File: src/rtl/vt_video_ctl.sv
// Wishbone control/status slave for the text VGA adapter: CSR bits, cursor
// address (direct or row/column), and the flash blink timebase.
module vt_video_ctl #(
  parameter int unsigned TICK_DIV  = 50000,
  parameter int unsigned FLASH_DEF = 250,
  parameter int unsigned COLS      = 80
) (
  input  logic        wb_clk_i,
  input  logic        wb_rst_i,
  input  logic [15:0] wb_adr_i,
  input  logic [15:0] wb_dat_i,
  output logic [15:0] wb_dat_o,
  input  logic        wb_cyc_i,
  input  logic        wb_stb_i,
  input  logic        wb_we_i,
  input  logic [1:0]  wb_sel_i,
  output logic        wb_ack_o,
  output logic [12:0] cursor,
  output logic        lmode,
  output logic        cursor_on,
  output logic        cursor_type,
  output logic        flash
);

  localparam int unsigned CW = 13;
  localparam int unsigned TW = (TICK_DIV > 1) ? $clog2(TICK_DIV) : 1;
  localparam logic [TW-1:0] TICK_LAST  = TW'(TICK_DIV - 1);
  localparam logic [6:0]    COL_MAX    = 7'(COLS - 1);
  localparam logic [5:0]    ROW_MAX_24 = 6'd23;
  localparam logic [5:0]    ROW_MAX_38 = 6'd37;

  localparam logic [1:0] REG_CSR    = 2'd0;
  localparam logic [1:0] REG_CURSOR = 2'd1;
  localparam logic [1:0] REG_PERIOD = 2'd2;
  localparam logic [1:0] REG_ROWCOL = 2'd3;

  logic          r_ack;
  logic [15:0]   r_dat;
  logic          r_lmode;
  logic          r_cursor_en;
  logic          r_cursor_type;
  logic          r_blink_en;
  logic [CW-1:0] r_cursor;
  logic [6:0]    r_col;
  logic [5:0]    r_row;
  logic          r_rc_pend;
  logic [7:0]    r_period;
  logic [TW-1:0] r_tick;
  logic [7:0]    r_ms;
  logic          r_flash;

  logic          w_acc;
  logic          w_wr;
  logic [1:0]    w_reg;
  logic [15:0]   w_rd;
  logic [6:0]    w_col_m;
  logic [5:0]    w_row_m;
  logic [5:0]    w_row_max;
  logic [6:0]    w_col_c;
  logic [5:0]    w_row_c;
  logic [CW-1:0] w_lin;
  logic          w_tick;
  logic          w_unused;

  assign w_acc = wb_cyc_i & wb_stb_i & ~r_ack;
  assign w_wr  = w_acc & wb_we_i;
  assign w_reg = wb_adr_i[2:1];

  // Row/column merge with stored value, then clamp against the current mode
  assign w_col_m   = wb_sel_i[0] ? wb_dat_i[6:0]  : r_col;
  assign w_row_m   = wb_sel_i[1] ? wb_dat_i[13:8] : r_row;
  assign w_row_max = r_lmode ? ROW_MAX_38 : ROW_MAX_24;
  assign w_col_c   = (w_col_m > COL_MAX)   ? COL_MAX   : w_col_m;
  assign w_row_c   = (w_row_m > w_row_max) ? w_row_max : w_row_m;
  assign w_lin     = CW'(r_row) * CW'(COLS) + CW'(r_col);

  assign w_tick   = (r_tick == TICK_LAST);
  assign w_unused = ^{wb_adr_i[15:3], wb_adr_i[0], wb_dat_i[15:14]};

  always_comb begin
    w_rd = 16'd0;
    case (w_reg)
      REG_CSR:    w_rd = {r_flash, 11'd0, r_blink_en, r_cursor_type, r_cursor_en, r_lmode};
      REG_CURSOR: w_rd = {3'd0, r_cursor};
      REG_PERIOD: w_rd = {8'd0, r_period};
      default:    w_rd = {2'd0, r_row, 1'b0, r_col};
    endcase
  end

  // Bus handshake and registered read data
  always_ff @(posedge wb_clk_i or posedge wb_rst_i) begin
    if (wb_rst_i) begin
      r_ack <= 1'b0;
      r_dat <= 16'd0;
    end else begin
      r_ack <= w_acc;
      if (w_acc && !wb_we_i) r_dat <= w_rd;
    end
  end

  // Control registers; a row/column write lands in the cursor one clock later
  always_ff @(posedge wb_clk_i or posedge wb_rst_i) begin
    if (wb_rst_i) begin
      r_lmode       <= 1'b0;
      r_cursor_en   <= 1'b1;
      r_cursor_type <= 1'b0;
      r_blink_en    <= 1'b1;
      r_cursor      <= '0;
      r_col         <= 7'd0;
      r_row         <= 6'd0;
      r_rc_pend     <= 1'b0;
      r_period      <= 8'(FLASH_DEF);
    end else begin
      r_rc_pend <= 1'b0;
      if (r_rc_pend) r_cursor <= w_lin;
      if (w_wr) begin
        case (w_reg)
          REG_CSR: begin
            if (wb_sel_i[0]) begin
              r_lmode       <= wb_dat_i[0];
              r_cursor_en   <= wb_dat_i[1];
              r_cursor_type <= wb_dat_i[2];
              r_blink_en    <= wb_dat_i[3];
            end
          end
          REG_CURSOR: begin
            if (wb_sel_i[0]) r_cursor[7:0]    <= wb_dat_i[7:0];
            if (wb_sel_i[1]) r_cursor[CW-1:8] <= wb_dat_i[CW-1:8];
          end
          REG_PERIOD: begin
            if (wb_sel_i[0]) r_period <= wb_dat_i[7:0];
          end
          default: begin
            r_col     <= w_col_c;
            r_row     <= w_row_c;
            r_rc_pend <= 1'b1;
          end
        endcase
      end
    end
  end

  // Flash timebase: clock divider to ms ticks, ms counter toggles flash
  always_ff @(posedge wb_clk_i or posedge wb_rst_i) begin
    if (wb_rst_i) begin
      r_tick  <= '0;
      r_ms    <= 8'd0;
      r_flash <= 1'b1;
    end else if (w_wr && (w_reg == REG_PERIOD)) begin
      r_tick  <= '0;
      r_ms    <= 8'd0;
      r_flash <= 1'b1;
    end else begin
      r_tick <= w_tick ? '0 : r_tick + TW'(1);
      if (r_period == 8'd0) begin
        r_ms    <= 8'd0;
        r_flash <= 1'b1;
      end else if (w_tick) begin
        if (r_ms == r_period - 8'd1) begin
          r_ms    <= 8'd0;
          r_flash <= ~r_flash;
        end else begin
          r_ms <= r_ms + 8'd1;
        end
      end
    end
  end

  assign wb_ack_o    = r_ack;
  assign wb_dat_o    = r_dat;
  assign cursor      = r_cursor;
  assign lmode       = r_lmode;
  assign cursor_type = r_cursor_type;
  assign flash       = r_flash;
  assign cursor_on   = r_cursor_en & (~r_blink_en | r_flash);

endmodule
File: config.mk
export PLATFORM = ihp-sg13g2
export DESIGN_NAME = vt_video_ctl
export DESIGN_NICKNAME = d
export VERILOG_FILES = /design/src/rtl/vt_video_ctl.sv
export SDC_FILE = /design/constraint.sdc
export NUM_CORES = 1
export LEC_CHECK = 0
export ABC_AREA = 1
export BUFFER_PORTS_ARGS = -buffer_cell sg13g2_buf_2
export CAP_MARGIN = 20
export CORE_MARGIN = 25
export CORE_UTILIZATION = 25
export CTS_CLUSTER_SIZE = 5
export DETAILED_ROUTE_END_ITERATION = 10
export GPL_TIMING_DRIVEN = 0
export PLACE_DENSITY = 0.48
export SETUP_SLACK_MARGIN = 0.5
export SLEW_MARGIN = 20
export SYNTH_ARGS = -nofsm -noshare
export SYNTH_HDL_FRONTEND = slang
export SYNTH_SLANG_ARGS = --single-unit
File: constraint.sdc
create_clock -name wb_clk_i -period 1.92 [get_ports wb_clk_i]
set_input_delay 0.384 -clock wb_clk_i [delete_from_list [all_inputs] [get_ports wb_clk_i]]
set_output_delay 0.384 -clock wb_clk_i [all_outputs]
set_load 0.1 [all_outputs]
==> results.md, run 1 <==
* GRT Overall Usage at 0.05012
* Synth Cell Area at 0.007947 mm²
* Post-synthesis compound-gate area fraction at 0.1319
* Fin. max-slew vios at 0
* Crit start category: register
* Post-route clock period utilization at 0.7028
* Number of buffers created by CTS at 17
* Syn-to-layout area delta at 23.84%
* Fillers at 2,116
* HPWL Detailed at 15.22 mm
* Simple-Gate Fraction of Synth Area at 0.2678
* Routability Congestion at 0.4750
* Power per cell area at 678.9 mW/mm²
* Pre-CTS setup slack at -35.56 ps
* Largest net degree at the start of global routing at 17
* DR WL Metal4 at 346 µm
* Synth unique cells at 27
* Final WS setup at 570.7 ps
* Setup_tns at 0 ps
* Seq cells post-synth at 80
* Main combinational cell family by area after synthesis: simple AND/OR/NAND/NOR gates
* Clk buf depth at 2
* Top Metal Used: Metal4
* WL final at 19.25 mm
* Worst min path class: in2reg
* Crit Path Class: reg2reg
* WL Metal2 at 11.28 mm
* Final ANT Viol Nets at 0
* Via count at 4,144
* Peak Freq at 741.1 MHz
* Die Span Y at 228.3 µm
* Remaining Overflow, GRT at 0
* Max-fanout violation count at 1
* Critical Path AT at 1530 ps
* DRC errors left at 0
* Maxcap violations at 0
* Multiplexer share of the synthesized area at 0
* Post-Syn Nets at 603
* Final min period at 1349 ps
* Layout cell share with drive strength beyond 1 at 0.1986
* H-Tree Depth at 4
* Syn_area_per_cell at 14.09 µm²
* Post-Synthesis Cells at 564
* Vias in the first global route at 4,043
* Commonest non-fill, non-tap cells in the layout: nand2_1 (94), dfrbpq_1 (75), inv_1 (69)
* PortBufs at 54
* Chip width at 228.3 µm
* CTS tree: built
* Final setup vio count at 0
* Crit Path Max Fanout at 7
* First-pass GRT wire length at 28.82 mm
* 1st-iter DRT viols at 219
* Area of the core at 0.03088 mm²
* Vias per Instance at 5.920
* I/O pins at 73
* Routed WL per cell at 27.49 µm
* Clk sinks at 80
* Yosys warning count at 1
* Starting Density at 0.2573
* RSZ-0062 raised after global routing: yes
* Worst R2R Setup Slack at 570 ps
* Area after DPL at 0.008627 mm²
* Post-layout nets at 726
* Routed wl Metal3 at 7.615 mm
* Antenna Cells at 0
* Initial antenna violation count at 0
* Final core occ at 0.3187
* CP Capture Type: register
* Final Skew at 6.692 ps
* Worst Tran Pin Value at 291.5 ps
* Row Count at 46
* Die footprint at 0.05212 mm²
* Clock Latency Late Sink at 300 ps
* Worst-path clk slew at 30 ps
* Commonest non-fill, non-tap cell in the layout: nand2_1
* Leak Pwr at 1354 nW
* Final hold violation count at 0
* Xor-xnor portion of the synthesized cell area at 0.03836
* CTS Root Cell: buf_8
* Seq/Total Area, Yosys at 0.4932
* Failing checks: max-fanout violations
* Status: finished, violations left
* VDD IR max at 7.695 mV
* Crit path required time at 2100 ps
* Cell area after layout at 0.009841 mm²
* First-pass DRT Iterations at 4
* Tap Cells at 0
* Max transition margin at 0.8838
worst max-delay path: stages (launching register included):
cell and delay, ps:
dfrbpq_1 160, buf_2 120, xnor2_1 130, xnor2_1 140, nor2_1 110, nand2_1 80, nand2_1 70, xor2_1 160
nand2_2 90, xnor2_1 110, nand2_1 40, nand2_1 40
stage by stage:
step / power, mW / std cells / hold slack, ps
2_1_floorplan: 4.300 / 564 / 257.9
3_3_place_gp: 4.709 / 618 / 263.9
3_5_place_dp: 4.739 / 643 / 264.3
4_1_cts: 6.687 / 682 / 237.5
5_1_grt: 6.969 / 700 / 230.1
6_report: 6.681 / 700 / 261.0
state kept, by name (all words and copies together), names as in the netlist, 6 cells and up:
register  flops
cursor       13
r_row         6
r_ms          8
wb_dat_o     15
r_tick       16
r_col         7
r_period      8
kinds of logic after synthesis:
kind of cell,Yosys count
other,1
AO/OA/AOI/OAI,107
flip-flops,80
AND/OR/NAND/NOR,264
buffers and inverters,91
XOR/XNOR,21
synth_stat cells:
master	n	area, µm²
nor3_2	3	48.99
a21o_1	7	88.91
nor4_2	1	21.77
buf_1	17	123.4
and2_1	3	27.22
nor2_1	74	537.1
nand2b_1	7	63.50
xor2_1	6	87.09
dfrbpq_1	80	3919
tielo	1	7.258
nor2_2	3	32.66
nand2_2	5	54.43
nand2_1	111	805.6
nor2b_1	6	54.43
xnor2_1	15	217.7
a21oi_1	33	299.4
o21ai_1	44	399.2
inv_1	70	381.0
inv_2	2	14.52
nand4_1	7	76.20
nor3_1	19	172.4
buf_2	1	9.072
a221oi_1	3	43.55
inv_4	1	10.89
nor2b_2	2	25.40
nand3_1	23	208.7
a22oi_1	20	217.0
area by class of cell:
class,instances,area [µm²],share of cell area
tie cells,1,7.258,0.0007375
repair buffers,104,899.9,0.09145
flip-flops and latches,80,3928,0.3992
plain buffers,18,143.3,0.01456
multi-input cells,392,3596,0.3654
clock buffers,32,858.2,0.08720
inverters,73,408.2,0.04148
power breakdown:
group / internal [mW] / switching, mW
clock network: 1.33 / 0.582
registers: 2.80 / 0.211
logic: 0.502 / 1.25
worst paths after layout:
check,start,endpoint,cells after the start
max in group asynchronous,wb_rst_i,r_tick[4]$_DFF_PP0_,6
hold / removal,wb_dat_i[7],r_period[7]$_DFFE_PP1P_,2
setup reg to reg,r_row[3]$_DFFE_PP0P_,cursor[11]$_DFF_PP0_,11
setup / recovery,r_row[3]$_DFFE_PP0P_,cursor[11]$_DFF_PP0_,11
min in group asynchronous,wb_rst_i,r_ms[4]$_DFFE_PP0P_,3
hold reg to reg,wb_ack_o$_DFF_PP0_,wb_ack_o$_DFF_PP0_,1
metal layers:
layer   GRT usage  vias up
Metal3    0.07311       71
Metal4          0        0
Metal1          -     2160
Metal2     0.1340     1913
Metal5          0        -
repair_timing:
action                     4_1_cts  5_1_grt
hold buffers                     0        0
setup endpoints to repair       33       53
setup buffers                    7       18
pin swaps                        5       22
cloned                           0        0
resized for setup               10       38
Note: power is estimated with default switching activity, not from simulation.
==> inputs of run 2 (changes only) <==
PLACE_DENSITY = 0.46   (was 0.48)
clock period = 1.25 ns   (was 1.92 ns; I/O delays follow)
==> run 2 against run 1 <==
Clock power up 53%; the run ends with max-fanout violations, negative setup slack unresolved; core utilization up 12 points; critical path type unchanged; maximum frequency down 5.5%; largest power group unchanged; die area unchanged; critical path depth up 6; critical endpoint is now wb_ack_o$_DFF_PP0_; worst hold slack worse by 150 ps; via count up 12%.
==> results.md, run 2 (same netlist as run 1, synthesis figures left out) <==
* Post-layout nets at 852
* Worst-path cell chain: nor2_2, buf_1, buf_1, buf_1, buf_2, buf_1, buf_1, buf_2, buf_2, buf_2, buf_2, buf_2, buf_2, buf_2, buf_2, buf_1, buf_1
* CTS Root Cell: buf_8
* Clk sinks at 80
* Post-route clock period utilization at 1.142
* Crit-path slowest cell: dfrbpq_2
* Commonest non-fill, non-tap cell in the layout: buf_1
* Syn-to-layout area delta at 68.86%
* Fillers at 1,858
* Worst min path class: in2reg
* Die Span Y at 228.3 µm
* Vias in the first global route at 4,619
* CP Capture Type: register
* Initial antenna violation count at 0
* Final hold violation count at 0
* Critical Path AT at 1610 ps
* Antenna Cells at 0
* Worst Tran Pin Value at 256.5 ps
* Peak Freq at 700.6 MHz
* GRT Overall Usage at 0.05673
* Most flop-heavy register: r_tick
* Vias per Instance at 5.646
* Via count at 4,652
* Chip width at 228.3 µm
* Layout cell share with drive strength beyond 1 at 0.3932
* Routability Congestion at 0.4728
* Failing checks: max-fanout violations, negative setup slack
* I/O pins at 73
* CP most frequent cell: buf_2
* Fin. max-slew vios at 0
* Largest net degree at the start of global routing at 17
* Starting Density at 0.2573
* Final setup vio count at 22
* Crit Path Class: reg2reg
* Crit Path Max Fanout at 2
* Remaining Overflow, GRT at 0
* Row Count at 46
* Fin Hold WS at 110.3 ps
* CP max stage delay at 190 ps
* Commonest non-fill, non-tap cells in the layout: buf_1 (124), nand2_1 (74), buf_16 (60)
* CTS tree: built
* Crit start category: register
* Status: finished, violations left
* Crit path required time at 1430 ps
* Maxcap violations at 0
* Max transition margin at 0.8977
* Routed WL per cell at 27.07 µm
* Tap Cells at 0
* VDD IR max at 13.73 mV
* First-pass DRT Iterations at 5
* Max reg flops at 16
* HPWL Detailed at 15.18 mm
* Worst-path clk slew at 30 ps
* PortBufs at 54
* Final min period at 1427 ps
* Final Skew at 4.886 ps
* Max-fanout violation count at 1
* WL final at 22.30 mm
* Power per cell area at 895.4 mW/mm²
* Number of buffers created by CTS at 17
* DRC errors left at 0
* RSZ-0062 raised after global routing: yes
* Final WS setup at -177.4 ps
* Die footprint at 0.05212 mm²
* Clk buf depth at 2
* Final ANT Viol Nets at 0
* Area of the core at 0.03088 mm²
* Leak Pwr at 1231 nW
* Clock Latency Late Sink at 300 ps
* First-pass GRT wire length at 32.84 mm
* Tot Pwr at 12.02 mW
* 1st-iter DRT viols at 268
* H-Tree Depth at 4
-- run 2: cell count changes in the layout (fill, tap and decap cells not counted), moves of 32 or more --
cell	delta
buf_16	+44
buf_1	+56
dfrbpq_1	-33
dfrbpq_2	+33
buf_8	+32
-- run 2: per-stage QoR --
| step | area (µm²) | worst slack, ps | cells | setup TNS, ps | util |
|---|---|---|---|---|---|
| final | 13420 | -177.4 | 824 | -800.4 | 0.4345 |
| after global routing | 13420 | -264.2 | 824 | -3977 | 0.4345 |
| after CTS | 12530 | -90.20 | 791 | -684.1 | 0.4056 |
| after detailed placement | 8787 | -483.8 | 642 | -19340 | 0.2845 |
| after global placement | 8613 | -299.3 | 618 | -8159 | 0.2789 |
| after floorplan | 8123 | -31.16 | 564 | -49.53 | - |
-- run 2: worst max-delay path, delay by kind of cell (launching register included) --
family | cells | cell delay [ps]
and+or+nand+nor | 1 | 60
buffers and inverters | 16 | 1060
DFF | 1 | 190
-- run 2: metal layers --
metal   vias to the layer above  wire length (µm)  GRT usage  share of wire
Metal5                        -                 0          0              0
Metal4                        0               976   0.001183          0.044
Metal3                      126              8161    0.07688           0.37
Metal2                     2108             13170     0.1580           0.59
Metal1                     2418                 -          -              -
-- run 2: layout make-up --
| cell class | instances | area (µm²) | area share |
|---|---|---|---|
| Sequential cell | 80 | 3988 | 0.2972 |
| Clock buffer | 30 | 843.7 | 0.06287 |
| Buffer | 18 | 417.3 | 0.03110 |
| Multi-Input combinational cell | 392 | 3925 | 0.2925 |
| Timing Repair Buffer | 230 | 3720 | 0.2772 |
| Inverter | 73 | 518.9 | 0.03867 |
| Tie cell | 1 | 7.258 | 0.0005408 |
-- run 2: path summary, 6_finish.rpt --
kind | to | slack [ps] | startpoint | depth (start not counted)
hold / removal | r_period[7]$_DFFE_PP1P_ | 110 | wb_dat_i[7] | 2
setup reg to reg | wb_ack_o$_DFF_PP0_ | -180 | wb_ack_o$_DFF_PP0_ | 17
min in group asynchronous | r_col[6]$_DFFE_PP0P_ | 320 | wb_rst_i | 3
setup / recovery | wb_ack_o$_DFF_PP0_ | -180 | wb_ack_o$_DFF_PP0_ | 17
max in group asynchronous | r_col[4]$_DFFE_PP0P_ | 540 | wb_rst_i | 5
hold reg to reg | r_period[7]$_DFFE_PP1P_ | 300 | r_period[7]$_DFFE_PP1P_ | 2
-- run 2: timing repair --
item                       4_1_cts  5_1_grt
hold buffers                     0        0
pin swaps                       56       49
setup endpoints to repair      141      121
resized for setup              272       93
setup buffers                  119       33
-- run 2: where the power goes --
part           switching, mW  internal (mW)  total [mW]
logic                   2.22           2.07        4.29
registers              0.417           4.37        4.79
clock network          0.909           2.03        2.94
